===== config.mk =====
export PLATFORM = ihp-sg13g2
export DESIGN_NAME = vga_pixel_fetch
export DESIGN_NICKNAME = d
export VERILOG_FILES = /design/src/rtl/vga_pixel_fetch_pkg.sv /design/src/rtl/vga_delay_line.sv /design/src/rtl/vga_pixel_fetch.sv
export SDC_FILE = /design/constraint.sdc
export NUM_CORES = 1
export LEC_CHECK = 0
export BUFFER_PORTS_ARGS = -buffer_cell sg13g2_buf_1
export CAP_MARGIN = 20
export CORE_UTILIZATION = 40
export DETAILED_ROUTE_END_ITERATION = 10
export HOLD_SLACK_MARGIN = 0.02
export PLACE_DENSITY = 0.61
export SETUP_SLACK_MARGIN = 0.2
export SYNTH_ARGS = -nofsm -noshare
export SYNTH_HDL_FRONTEND = slang
export SYNTH_SLANG_ARGS = --single-unit

===== constraint.sdc =====
create_clock -name clk -period 2.22 [get_ports clk]
set_input_delay 0.444 -clock clk [delete_from_list [all_inputs] [get_ports clk]]
set_output_delay 0.444 -clock clk [all_outputs]
set_load 0.005 [all_outputs]

===== src/rtl/vga_pixel_fetch_pkg.sv =====
// Shared constants and types for the VGA scan-out path: framebuffer geometry,
// pipeline depth and RGB332 field layout used by sync consumers and the GPU write side.
package vga_pixel_fetch_pkg;

   localparam int FB_W_DEF     = 160;
   localparam int FB_H_DEF     = 120;
   localparam int SCALE_SH_DEF = 2;
   localparam int PIPE_DEPTH   = 3;
   localparam int ADDR_W       = 16;

   // RGB332 field positions within a framebuffer byte
   localparam int R_HI = 7;
   localparam int R_LO = 5;
   localparam int G_HI = 4;
   localparam int G_LO = 2;
   localparam int B_HI = 1;
   localparam int B_LO = 0;

   typedef struct packed {
      logic h_sync;
      logic v_sync;
      logic blank_n;
   } sync_t;

   typedef struct packed {
      logic [7:0] r;
      logic [7:0] g;
      logic [7:0] b;
   } rgb_t;

   typedef enum logic {
      SW_ARMED = 1'b0,
      SW_HOLD  = 1'b1
   } swap_st_t;

   // Replicate the high bits downward so full-scale codes reach 0xFF.
   function automatic rgb_t rgb332_expand(input logic [7:0] p);
      rgb_t c;
      c.r = {p[R_HI:R_LO], p[R_HI:R_LO], p[R_HI:R_HI-1]};
      c.g = {p[G_HI:G_LO], p[G_HI:G_LO], p[G_HI:G_HI-1]};
      c.b = {4{p[B_HI:B_LO]}};
      return c;
   endfunction

endpackage


===== src/rtl/vga_delay_line.sv =====
// Fixed-depth shift register with a programmable reset value; keeps sync and
// blank coherent with the colour pipeline.
module vga_delay_line #(
   parameter int             W       = 1,
   parameter int             DEPTH   = 3,
   parameter logic [W-1:0]   RST_VAL = '0
) (
   input  logic         clk,
   input  logic         rst_n,
   input  logic [W-1:0] din,
   output logic [W-1:0] dout
);

   logic [DEPTH-1:0][W-1:0] sr;

   always_ff @(posedge clk or negedge rst_n) begin
      if (!rst_n) begin
         sr <= {DEPTH{RST_VAL}};
      end else begin
         sr[0] <= din;
         for (int i = 1; i < DEPTH; i++) sr[i] <= sr[i-1];
      end
   end

   assign dout = sr[DEPTH-1];

endmodule


===== src/rtl/vga_pixel_fetch.sv =====
// Scan-out fetch: maps screen coordinates to a double-buffered framebuffer,
// expands RGB332 to 8:8:8 and swaps buffers only at vertical sync start.
module vga_pixel_fetch
   import vga_pixel_fetch_pkg::*;
#(
   parameter int FB_W     = FB_W_DEF,
   parameter int FB_H     = FB_H_DEF,
   parameter int SCALE_SH = SCALE_SH_DEF
) (
   input  logic              clk,
   input  logic              rst,
   input  logic              h_sync,
   input  logic              v_sync,
   input  logic              blank_n,
   input  logic [9:0]        pos_x,
   input  logic [9:0]        pos_y,
   output logic [ADDR_W-1:0] fb_addr,
   input  logic [7:0]        fb_rdata,
   input  logic              swap_req,
   output logic              swap_ack,
   output logic [7:0]        vga_r,
   output logic [7:0]        vga_g,
   output logic [7:0]        vga_b,
   output logic              h_sync_o,
   output logic              v_sync_o,
   output logic              blank_n_o
);

   localparam logic [ADDR_W-1:0] BACK_BASE = ADDR_W'(FB_W * FB_H);
   localparam sync_t SYNC_IDLE = '{h_sync: 1'b1, v_sync: 1'b1, blank_n: 1'b0};

   logic              front;
   logic              vs_prev;
   logic              vs_start;
   logic              do_swap;
   swap_st_t          sw_st;
   swap_st_t          sw_nxt;
   logic [ADDR_W-1:0] fb_x;
   logic [ADDR_W-1:0] fb_y;
   logic [ADDR_W-1:0] addr_nxt;
   logic [7:0]        pix_q;
   rgb_t              rgb_q;
   sync_t             sync_in;
   sync_t             sync_out;

   assign vs_start = vs_prev & ~v_sync;

   // Swap handshake: one swap per request; a request must drop before re-arming.
   always_ff @(posedge clk or negedge rst) begin
      if (!rst) sw_st <= SW_ARMED;
      else      sw_st <= sw_nxt;
   end

   always_comb begin
      sw_nxt = sw_st;
      case (sw_st)
         SW_ARMED: if (vs_start && swap_req) sw_nxt = SW_HOLD;
         SW_HOLD:  if (!swap_req)            sw_nxt = SW_ARMED;
         default:                            sw_nxt = SW_ARMED;
      endcase
   end

   always_comb begin
      do_swap = (sw_st == SW_ARMED) && vs_start && swap_req;
   end

   always_ff @(posedge clk or negedge rst) begin
      if (!rst) begin
         vs_prev  <= 1'b1;
         front    <= 1'b0;
         swap_ack <= 1'b0;
      end else begin
         vs_prev  <= v_sync;
         front    <= front ^ do_swap;
         swap_ack <= do_swap;
      end
   end

   assign fb_x     = ADDR_W'(pos_x >> SCALE_SH);
   assign fb_y     = ADDR_W'(pos_y >> SCALE_SH);
   assign addr_nxt = (front ? BACK_BASE : '0) + fb_y * ADDR_W'(FB_W) + fb_x;

   // S0 address, S1 read data for the address issued one edge earlier, S2 colour.
   // Address holds through blanking so off-screen coordinates never reach memory.
   always_ff @(posedge clk or negedge rst) begin
      if (!rst) begin
         fb_addr <= '0;
         pix_q   <= '0;
         rgb_q   <= '0;
      end else begin
         if (blank_n) fb_addr <= addr_nxt;
         pix_q <= fb_rdata;
         rgb_q <= rgb332_expand(pix_q);
      end
   end

   assign sync_in = '{h_sync: h_sync, v_sync: v_sync, blank_n: blank_n};

   vga_delay_line #(
      .W       ($bits(sync_t)),
      .DEPTH   (PIPE_DEPTH),
      .RST_VAL (SYNC_IDLE)
   ) u_sync_dly (
      .clk   (clk),
      .rst_n (rst),
      .din   (sync_in),
      .dout  (sync_out)
   );

   assign h_sync_o  = sync_out.h_sync;
   assign v_sync_o  = sync_out.v_sync;
   assign blank_n_o = sync_out.blank_n;

   assign vga_r = blank_n_o ? rgb_q.r : 8'h00;
   assign vga_g = blank_n_o ? rgb_q.g : 8'h00;
   assign vga_b = blank_n_o ? rgb_q.b : 8'h00;

endmodule


### After elaboration in Yosys (flattened, before gate mapping)

Index checks and enable logic that the tools add are counted.

* flip-flop bits (word level): 61
* input port bits: 34
* output and inout bits: 44

* add/sub/neg operators: 2
* multipliers: 1
* mux-type cells: 7
* bitwise gates (word level): 4
* reduce and logical (&&, ||, !) cells: 3

Operators by type and width (count)
* 2-to-1 mux 8 bit: 3
* adder 15 x 16 -> 16 bit: 1
* adder 16 x 8 -> 16 bit: 1
* 2-to-1 mux 15 bit: 1
* multiplier 8 x 3 -> 11 bit, second input constant: 1
* logical AND 1 bit: 3
* 2-to-1 mux 1 bit: 2
* NOT 1 bit: 2
* case mux 1 bit (2 select lines): 1
* bitwise AND 1 bit: 1
* bitwise XOR 1 bit: 1

### Logic depth before layout (Yosys ltp)

Gate-level depths: netlist (run 1).

* depth in word-level cells: 5
* mapped depth: 9

### By module

Synthesis (run 1) repeated with hierarchy kept, for this count alone.

* cells, all modules: 256
* area, all modules: 4361.7 µm²

Modules (own cells, without submodules)
* vga_pixel_fetch: times used 1, cells an instance 240, area each 3870.0 µm², sequential area each 1763.6 µm²
* vga_delay_line: times used 1, cells an instance 16, area each 491.7 µm², sequential area each 440.9 µm²

### Least setup slack after synthesis (run 1)

No wires, ideal clock.

* kind: input-to-reg
* from: in pos_y[4]
* to: reg fb_addr[15]
* arrival time: 1.527 ns
* data required time: 2.100 ns
* setup slack: 0.573 ns
* stages: 9
* cell sequence: buf_16 buf_16 o21ai_1 nand2_1 a221oi_1 xnor2_1 nor4_2 or4_1 and4_1

* longest elaborated chain between the ends: 3

Ends and longest elaborated chain
* start: declaration: line vga_pixel_fetch.sv:16 `input logic [9:0] pos_y,`
* multiplier 8 x 3 -> 11 bit: line vga_pixel_fetch.sv:81 `assign addr_nxt = (front ? BACK_BASE : '0) + fb_y * ADDR_W'(FB_W) + fb_x;`
* adder 15 x 16 -> 16 bit: line vga_pixel_fetch.sv:81
* adder 16 x 8 -> 16 bit: line vga_pixel_fetch.sv:81
* end signal: assignment: line vga_pixel_fetch.sv:91 `if (blank_n) fb_addr <= addr_nxt;`
* end: declaration: line vga_pixel_fetch.sv:17 `output logic [ADDR_W-1:0] fb_addr,`

Every way passes these cells.
A chain may end at the register's enable or synchronous reset.

### Worst setup path after layout (run 1)

* from: in pos_y[5]
* to: reg fb_addr[15]

The elaborated chain is that of the path after synthesis.

==> flow_summary.json, run 1 <==
{
  "status": "complete, no violations",
  "fp-row-count": 27,
  "mostFrequentLayoutCells": "97 x buf_1, 44 x dfrbpq_1, 22 x o21ai_1, 18 x inv_1",
  "power_mw": 1.92,
  "ys_warn_count": 1,
  "cts_tree": "done",
  "antenna_found_initial": 0,
  "fin_area_mm2": 0.00487,
  "ir_drop_uv": 3420,
  "cts_hold_buf": 0,
  "avgViaCountPerCell": 5.53,
  "r2r_start": "front",
  "numCtsBuffers": 9,
  "synthXorXnorAreaFrac_pct": 6.51,
  "yosysUniqueCellTypes": 35,
  "remaining_drc_errors": 0,
  "gp_congestion": 0.473,
  "synth_top_cell_area_share_pct": 48.4,
  "syn_area_mm2": 0.00446,
  "synth_top_cell_by_area": "dfrbpq_1",
  "die_w_um": 141,
  "syn_nets": 283,
  "fillers": 639,
  "critPathMaxStageDelay_ps": 220,
  "nets": 364,
  "yosys_register_bits": 44,
  "cp_data_required_time_ps": 2320,
  "placed_area_mm2": 0.00472,
  "clockRootBuffer": "buf_4",
  "metal2_usage_pct": 12.6,
  "r2r_cells": 7,
  "dr.first_iter.drc_count": 115,
  "synth-simple-area-share_pct": 18.5,
  "register_area_mm2": 0.00216,
  "setup_viol": 0,
  "holdPathStages": 0,
  "r2r_slack_ps": 880,
  "gr-usage-metal3_pct": 7.97,
  "dp_hpwl_mm": 5.88,
  "clk_path_buf_depth": 2,
  "gr-usage-metal4_pct": 0,
  "port_buffers": 73,
  "clock_latency_ps": 220,
  "start_util_pct": 41.5,
  "grt.busiest_layer": "Metal2",
  "hold_class": "reg -> reg",
  "cp.arrival_ps": 1850,
  "fmax_mhz": 571,
  "finalHoldViolCount": 0,
  "crit_chain": "buf_1, buf_8, o21ai_1, nand2_1, a221oi_1, xnor2_1, nor4_2, or4_1, and4_1",
  "internal_power_mw": 1.53,
  "maxCapViolCount": 0,
  "slew_headroom_pct": 89.9,
  "firstDrtPassIters": 4,
  "drive_gt1_share_pct": 5.42,
  "fp.dieH_um": 141,
  "crit_buf_inv": 2,
  "switching_power_uw": 397,
  "wl_per_cell_um": 21.5,
  "io_pins": 78,
  "cpLargestDelayFamily": "simple AND/OR/NAND/NOR gates",
  "p_leak_nw": 390,
  "timing.rr.end": "fb_addr[15]",
  "switching_share_pct": 20.7,
  "cts-resized-gates": 0,
  "hold_start": "u_sync_dly.sr[0]",
  "multi_input_area_mm2": 0.00174,
  "yosys-top-cells-area": "dfrbpq_1 48%, buf_16 5.1%, xnor2_1 4.6%, o21ai_1 4.5%, mux2_1 3.7%",
  "synth_compound_area_share_pct": 10.4,
  "path_class": "in -> reg",
  "ys_seq_area_share_pct": 48.4,
  "seqPwrFrac_pct": 64.1,
  "pwr_density_cell_mw_per_mm2": 395,
  "coreArea_mm2": 0.0107,
  "numClockSinks": 44,
  "grt_pass1_vias": 1864,
  "die_area_mm2": 0.0198,
  "layout_worst_path_cycle_share_pct": 78.9,
  "grt_start_max_net_pins": 9,
  "endpoint_kind": "register",
  "area_growth_pct": 9.32,
  "hold_end": "u_sync_dly.sr[3]",
  "final_common_cell": "buf_1",
  "tns_ps": 0,
  "grt_pass1_wl_mm": 11.3,
  "h-tree-depth": 3,
  "p_comb_share_pct": 19.5,
  "synth_comb_area_leader": "simple AND/OR/NAND/NOR gates",
  "postSynthCellCount": 249,
  "vias": 1836,
  "grt_overflow_total": 0,
  "tapCellCount": 0,
  "clk_pin_slew_ps": 40,
  "muxShareOfSynthArea_pct": 3.66,
  "clkPwrFrac_pct": 16.3,
  "rsz0062_at_grt": "no",
  "worstPathMaxFanout": 8,
  "track_usage_pct": 5.00,
  "cts_setup_buffers": 0,
  "n_antenna_cell": 0,
  "syn_area_per_cell_um2": 17.9,
  "worst_pin_slew_ps": 253,
  "start_kind": "primary input",
  "fin_skew_ps": 4.02,
  "period_needed_ps": 1750,
  "drv_fanout": 0,
  "wl_mm": 7.15,
  "drv_slew": 0,
  "slowest_stage": "a221oi_1",
  "drtAntennaViolNets": 0
}
[metal layers]
metal | routed length (µm) | part of all wire (%) | up-vias
Metal5 | 0 | 0 | -
Metal2 | 3760 | 53 | 793
Metal3 | 3320 | 46 | 15
Metal1 | - | - | 1028
Metal4 | 70 | 0.98 | 0
[worst max-delay path by stage]
stage               slack, ps  cells past startpoint     endpoint  startpoint
floorplan                 570                      9  fb_addr[15]    pos_y[4]
global placement          280                      9  fb_addr[15]    pos_y[5]
detailed placement        260                      9  fb_addr[14]    pos_y[4]
CTS                       490                      9  fb_addr[15]    pos_y[5]
global route              350                      9  fb_addr[15]    pos_y[5]
finish                    470                      9  fb_addr[15]    pos_y[5]
[power groups by stage]
stage | Combinational [mW] | Sequential [mW] | Clock (mW)
after floorplan | 0.281 | 1.23 | 0
after global placement | 0.378 | 1.25 | 0
after detailed placement | 0.384 | 1.25 | 0
after CTS | 0.384 | 1.24 | 0.327
after global routing | 0.429 | 1.24 | 0.359
final | 0.376 | 1.23 | 0.314
[logic make-up (layout without fill, tap and decap cells)]
| logic type | after synthesis | count (layout) |
|---|---|---|
| flip-flops | 44 | 44 |
| AND/OR/NAND/NOR | 86 | 86 |
| multiplexers | 9 | 9 |
| XOR/XNOR | 20 | 20 |
| buffers and inverters | 44 | 127 |
| AO/OA/AOI/OAI | 46 | 46 |
[worst register-to-register path, delay by kind of cell (launching register included)]
family | cells | stage delay, ps
AO/OA/AOI/OAI | 1 | 70
buffers and inverters | 1 | 140
AND/OR/NAND/NOR | 5 | 720
flip-flops | 1 | 290
[sequential cells by signal, indices dropped and copies added (netlist names)]
| register | flops |
|---|---|
| fb_addr | 16 |
| pix_q | 8 |
| rgb_q | 8 |
| u_sync_dly.sr | 6 |
| u_sync_dly.dout | 3 |
| front | 1 |
| sw_st | 1 |
| swap_ack | 1 |
[layout make-up]
cell class / count / share of cell area, %
repair buffers: 99 / 15.1
inverters: 15 / 1.71
clock buffers: 9 / 2.68
clock inverters: 4 / 0.447
multi-input cells: 161 / 35.8
flip-flops and latches: 44 / 44.2
[cells in the mapped netlist, drive strengths merged]
master,n
a21o,5
a21oi,11
a221oi,4
a22oi,4
and2,13
and3,2
and4,2
buf,29
dfrbpq,44
inv,15
mux2,9
nand2,13
nand2b,6
nand3,8
nand3b,3
nand4,3
nor2,15
nor2b,2
nor3,6
nor4,2
o21ai,22
or2,4
or3,4
or4,3
xnor2,14
xor2,6
[metrics by stage]
step                setup slack (ps)  utilization, %  hold slack, ps  std cells
floorplan                        573               -             184        249
global placement                 283            44.0             184        319
detailed placement               260            44.0             184        319
CTS                              488            45.4             193        332
global route                     353            45.4             196        332
finish                           469            45.4             194        332
Note: power is estimated with default switching activity, not from simulation.
==> inputs of run 2 (changes only) <==
--- a/config.mk
+++ b/config.mk
@@ -5,12 +5,13 @@
 export SDC_FILE = /design/constraint.sdc
 export NUM_CORES = 1
 export LEC_CHECK = 0
+export ABC_AREA = 1
 export BUFFER_PORTS_ARGS = -buffer_cell sg13g2_buf_1
 export CAP_MARGIN = 20
 export CORE_UTILIZATION = 40
 export DETAILED_ROUTE_END_ITERATION = 10
 export HOLD_SLACK_MARGIN = 0.02
-export PLACE_DENSITY = 0.61
+export PLACE_DENSITY = 0.63
 export SETUP_SLACK_MARGIN = 0.2
 export SYNTH_ARGS = -nofsm -noshare
 export SYNTH_HDL_FRONTEND = slang
==> constraint.sdc (replaced) <==
create_clock -name clk -period 1.8 [get_ports clk]
set_input_delay 0.36 -clock clk [delete_from_list [all_inputs] [get_ports clk]]
set_output_delay 0.36 -clock clk [all_outputs]
set_load 0.005 [all_outputs]
==> run 2 against run 1 <==
Compared with the run above:
- cell count is 11% lower
- worst hold slack hardly changed
- count of clock-buffer cells in the layout is the same
- combinational power is 21% higher
- critical path depth rose by 5
- first-iteration DRC count down 53%
- register-to-register slack got worse by 470 ps
- flip-flop and latch count stayed put
- via count is 24% lower
- synthesized cell count shrank 15%
- clock power rose by 25%
- critical path type unchanged
- highest routed layer is now Metal3
==> flow_summary.json, run 2 <==
{
  "status": "complete, no violations",
  "synth_most_common_cell": "dfrbpq_1",
  "pwr_density_cell_mw_per_mm2": 537,
  "tapCellCount": 0,
  "track_usage_pct": 4.87,
  "start_kind": "primary input",
  "hold-worst-slack_ps": 194,
  "grt_overflow_total": 0,
  "vias": 1393,
  "slew_headroom_pct": 88.2,
  "wl_mm": 5.92,
  "largest_register_ffs": 16,
  "port_buffers": 73,
  "fin_area_mm2": 0.00440,
  "syn_nets": 245,
  "tns_ps": 0,
  "h-tree-depth": 3,
  "synth_common_cells": "44 x dfrbpq_1, 30 x nand2_1, 22 x inv_1",
  "synth_top_cell_by_area": "dfrbpq_1",
  "period_needed_ps": 1480,
  "die_area_mm2": 0.0173,
  "clock_latency_ps": 220,
  "ys_seq_area_share_pct": 57.9,
  "muxShareOfSynthArea_pct": 2.44,
  "synth_top_cell_area_share_pct": 57.9,
  "syn_area_mm2": 0.00372,
  "finalHoldViolCount": 0,
  "clk_path_buf_depth": 2,
  "hold_class": "reg -> reg",
  "nets": 328,
  "coreArea_mm2": 0.00907,
  "numClockSinks": 44,
  "drtAntennaViolNets": 0,
  "die_w_um": 131,
  "cts_hold_buf": 0,
  "mostFrequentLayoutCells": "89 x buf_1, 44 x dfrbpq_1, 29 x nand2_1, 26 x inv_1, 16 x xnor2_1",
  "drv_fanout": 0,
  "synth_compound_area_share_pct": 4.63,
  "dpl_worst_slack_ps": 40.4,
  "final_common_cell": "buf_1",
  "cts_tree": "done",
  "postSynthCellCount": 211,
  "io_pins": 78,
  "yosysUniqueCellTypes": 21,
  "p_leak_nw": 306,
  "synth_flop_cell": "dfrbpq_1",
  "fp.dieH_um": 131,
  "cp_data_required_time_ps": 1910,
  "syn_area_per_cell_um2": 17.6,
  "drv_slew": 0,
  "fillers": 565,
  "firstDrtPassIters": 2,
  "yosys-top-cells-area": "dfrbpq_1 58%, xnor2_1 6.2%, nand2_1 5.8%, xor2_1 3.9%, buf_1 3.3%",
  "grt_pass1_vias": 1387,
  "dr.first_iter.drc_count": 54,
  "remaining_drc_errors": 0,
  "reg_top3": "fb_addr (16), pix_q (8), rgb_q (8)",
  "rsz0062_at_grt": "no",
  "synth-simple-area-share_pct": 17.3,
  "area_growth_pct": 18.2,
  "clockRootBuffer": "buf_4",
  "synthXorXnorAreaFrac_pct": 10.1,
  "endpoint_kind": "register",
  "n_antenna_cell": 0,
  "drive_gt1_share_pct": 9.12,
  "r2r_start": "front",
  "yosys_register_bits": 44,
  "final_util_pct": 48.5,
  "synth_comb_area_leader": "simple AND/OR/NAND/NOR gates",
  "grt_start_max_net_pins": 9,
  "fin_skew_ps": 3.34,
  "gp_congestion": 0.513,
  "placed_area_mm2": 0.00423,
  "clk_pin_slew_ps": 40,
  "dp_hpwl_mm": 4.97,
  "worst_pin_slew_ps": 297,
  "ys_warn_count": 1,
  "hold_start": "pix_q[2]",
  "grt_pass1_wl_mm": 9.07,
  "fmax_mhz": 675,
  "ir_drop_uv": 3190,
  "wl_per_cell_um": 20.0,
  "start_util_pct": 41.0,
  "numCtsBuffers": 9,
  "worstPathMaxFanout": 5,
  "avgViaCountPerCell": 4.71,
  "cp.arrival_ps": 1590,
  "fin_ws_ps": 318,
  "setup_viol": 0,
  "maxCapViolCount": 0,
  "antenna_found_initial": 0,
  "fp-row-count": 25,
  "layout_worst_path_cycle_share_pct": 82.4,
  "crit_start": "pos_y[5]",
  "path_class": "in -> reg",
  "regMostFlops": "fb_addr"
}
## run 2: final cells by class
cell class | count | area [µm²] | share of cell area [%]
repair buffers | 91 | 679 | 15.4
clock buffers | 9 | 131 | 2.97
clock inverters | 4 | 21.8 | 0.495
flip-flops and latches | 44 | 2160 | 49.0
multi-input cells | 126 | 1290 | 29.4
inverters | 22 | 120 | 2.72
## run 2: cells by family after synthesis
| logic type | after synthesis |
|---|---|
| multiplexers | 5 |
| flip-flops | 44 |
| XOR/XNOR | 26 |
| buffers and inverters | 41 |
| AND/OR/NAND/NOR | 77 |
| AO/OA/AOI/OAI | 18 |
## run 2: metrics by stage
step / cells / power [mW]
after floorplan: 211 / 1.83
after global placement: 282 / 1.98
after detailed placement: 282 / 1.99
after CTS: 295 / 2.39
after global routing: 296 / 2.49
final: 296 / 2.36
## run 2: repair_timing
item,CTS,global route
gates resized for setup,0,3
setup endpoints to repair,0,3
setup buffers,0,1
## run 2: power by group
part | switching, mW | internal [mW]
registers | 0.0482 | 1.47
logic | 0.242 | 0.212
clock network | 0.202 | 0.190
total | 0.492 | 1.87
## run 2: path summary, 6_finish.rpt
check	slack, ps	cells after the start	endpoint
setup reg to reg	410	14	fb_addr[14]
hold reg to reg	190	0	rgb_q[13]
setup / recovery	320	14	fb_addr[14]
min in group asynchronous	470	1	u_sync_dly.sr[2]
hold / removal	190	0	rgb_q[13]
max in group asynchronous	960	3	fb_addr[10]
## run 2: layer usage
metal   global-route usage (%)  vias to the layer above  wire (µm)
Metal4                       0                        0          0
Metal3                    7.12                        0       2510
Metal5                       0                        -          0
Metal2                    13.1                      543       3410
Metal1                       -                      850          -
## run 2: worst max-delay path: stages
cell and delay (ps):
buf_1 110, nor2_1 60, o21ai_1 170, nand2_2 80
nand2_2 50, nand3_1 140, nand2_2 80, nand3_1 110
nand3_1 90, nand2_2 80, xnor2_1 110, nand2_2 40
nand3_1 70, nand2_1 40
==> inputs of run 3 (changes only) <==
==> constraint.sdc (replaced) <==
create_clock -name clk -period 1.5 [get_ports clk]
set_input_delay 0.3 -clock clk [delete_from_list [all_inputs] [get_ports clk]]
set_output_delay 0.3 -clock clk [all_outputs]
set_load 0.005 [all_outputs]
==> run 3 against run 2 <==
Compared with the run above:
- worst setup slack worse by 150 ps
- register-to-register slack got worse by 100 ps
- sequential share of layout area is 3.5 points lower
- via count grew 7.7%
- die area unchanged
- count of clock-buffer cells in the layout unchanged
- critical path depth is the same
- worst hold slack got worse by 41 ps
- cell count increased by 11%
- global-route usage up 0.39 points
- critical endpoint is now fb_addr[15]
- largest cell class unchanged
- highest routed layer is now Metal4
==> flow_summary.json, run 3 (synthesized netlist as in run 2, its figures left out) <==
{
  "start_kind": "primary input",
  "clk_path_buf_depth": 2,
  "placed_area_mm2": 0.00446,
  "drive_gt1_share_pct": 11.5,
  "drv_slew": 0,
  "ir_drop_uv": 4120,
  "h-tree-depth": 3,
  "pwr_density_cell_mw_per_mm2": 614,
  "largest_register_ffs": 16,
  "port_buffers": 73,
  "area_growth_pct": 27.2,
  "cp_data_required_time_ps": 1600,
  "seqPwrFrac_pct": 62.6,
  "cts_hold_buf": 0,
  "grt_start_max_net_pins": 9,
  "path_class": "in -> reg",
  "fmax_mhz": 752,
  "endpoint_kind": "register",
  "tns_ps": 0,
  "grt_overflow_total": 0,
  "internal_power_mw": 2.30,
  "cts_tree": "done",
  "p_comb_share_pct": 21.2,
  "register_area_mm2": 0.00216,
  "n_antenna_cell": 0,
  "dr.first_iter.drc_count": 67,
  "vias": 1500,
  "fin_area_mm2": 0.00474,
  "avgViaCountPerCell": 4.55,
  "power_mw": 2.91,
  "route.metal3.wl_mm": 2.76,
  "top_layer": "Metal4",
  "wl_metal4_um": 24,
  "fin_skew_ps": 4.42,
  "stdcell_count": 330,
  "cp.arrival_ps": 1430,
  "switching_power_uw": 606,
  "crit_chain": "buf_2, xor2_1, nand2_2, nand2_2, nand3_1, buf_1, nand2_2, xnor2_1, nand2_2, nand2_2, nand2_2, nor2b_2, nand2_2, a22oi_1",
  "multi_input_area_mm2": 0.00130,
  "drv_fanout": 0,
  "gp_congestion": 0.522,
  "maxCapViolCount": 0,
  "worstPathMaxFanout": 4,
  "clkPwrFrac_pct": 16.1,
  "die_w_um": 131,
  "io_pins": 78,
  "clock_latency_ps": 220,
  "finalHoldViolCount": 0,
  "status": "complete, no violations",
  "hold_class": "in -> reg",
  "p_leak_nw": 295,
  "firstDrtPassIters": 4,
  "wl_mm": 6.27,
  "fp.dieH_um": 131,
  "fp-row-count": 25,
  "start_util_pct": 41.0,
  "setup_viol": 0,
  "numCtsBuffers": 9,
  "clk_pin_slew_ps": 50,
  "drtAntennaViolNets": 0,
  "dp.cells": 314,
  "critPathMaxStageDelay_ps": 160,
  "grt_pass1_wl_mm": 9.96,
  "fin_ws_ps": 171,
  "slowest_stage": "xor2_1",
  "slew_headroom_pct": 87.5,
  "routedLengthmetal2_mm": 3.49,
  "final_common_cell": "buf_1",
  "critPathMostFrequentCell": "nand2_2",
  "final_util_pct": 52.2,
  "die_area_mm2": 0.0173,
  "clockRootBuffer": "buf_4",
  "dp_hpwl_mm": 5.14,
  "layout_worst_path_cycle_share_pct": 88.6,
  "numClockSinks": 44,
  "cpLargestDelayFamily": "simple AND/OR/NAND/NOR gates",
  "antenna_found_initial": 0,
  "grt_pass1_vias": 1629,
  "crit_buf_inv": 2,
  "rsz0062_at_grt": "yes",
  "switching_share_pct": 20.8,
  "nets": 362,
  "remaining_drc_errors": 0,
  "mostFrequentLayoutCells": "115 x buf_1, 44 x dfrbpq_1, 27 x nand2_1, 25 x inv_1, 16 x xnor2_1",
  "track_usage_pct": 5.26,
  "fillers": 524,
  "worst_pin_slew_ps": 313,
  "period_needed_ps": 1330,
  "reg_top3": "fb_addr (16), pix_q (8), rgb_q (8)",
  "tapCellCount": 0,
  "wl_per_cell_um": 19.0,
  "hold-worst-slack_ps": 153,
  "coreArea_mm2": 0.00907,
  "dpl_worst_slack_ps": -83.4,
  "regMostFlops": "fb_addr"
}
run 3: cell count changes in the layout (fill, tap and decap cells not counted), sizes merged:
cell / delta
buf: +34
run 3: repair_timing:
| item | CTS | global route |
|---|---|---|
| gates cloned | 0 | 0 |
| setup endpoints to repair | 4 | 4 |
| resized for setup | 10 | 5 |
| endpoints found under the hold margin | 0 | 0 |
| setup buffers | 2 | 1 |
| pin swaps | 7 | 5 |
run 3: power groups by stage:
stage | Combinational, mW | Sequential (mW) | Clock (mW)
floorplan | 0.360 | 1.83 | 0
global placement | 0.603 | 1.84 | 0
detailed placement | 0.613 | 1.84 | 0
CTS | 0.621 | 1.82 | 0.488
global route | 0.705 | 1.84 | 0.534
finish | 0.618 | 1.82 | 0.468
run 3: layer usage:
layer | GRT usage (%) | vias to the layer above
Metal4 | 0 | 0
Metal2 | 13.2 | 582
Metal3 | 8.42 | 4
Metal1 | - | 914
Metal5 | 0 | -
run 3: final timing paths:
path	from	to	slack, ps	cells after the start
setup / recovery	pos_y[6]	fb_addr[15]	170	14
hold / removal	fb_rdata[0]	pix_q[0]	150	1
setup reg to reg	front	fb_addr[15]	310	12
hold reg to reg	u_sync_dly.sr[5]	u_sync_dly.dout[2]	190	0
max in group asynchronous	rst	u_sync_dly.sr[2]	730	3
min in group asynchronous	rst	fb_addr[6]	340	1
run 3: cell type report:
| class | count | share of cell area, % |
|---|---|---|
| sequential | 44 | 45.5 |
| inverter | 22 | 2.57 |
| clock inverter | 4 | 0.460 |
| timing repair buffer | 125 | 21.2 |
| multi-input combinational | 126 | 27.5 |
| clock buffer | 9 | 2.76 |
run 3: worst register-to-register path: cells and delay by family (launching register included):
kind | cells | stage delay, ps
DFF | 1 | 270
and+or+nand+nor | 9 | 550
buffers and inverters | 2 | 180
AOI/OAI and AO/OA | 1 | 70
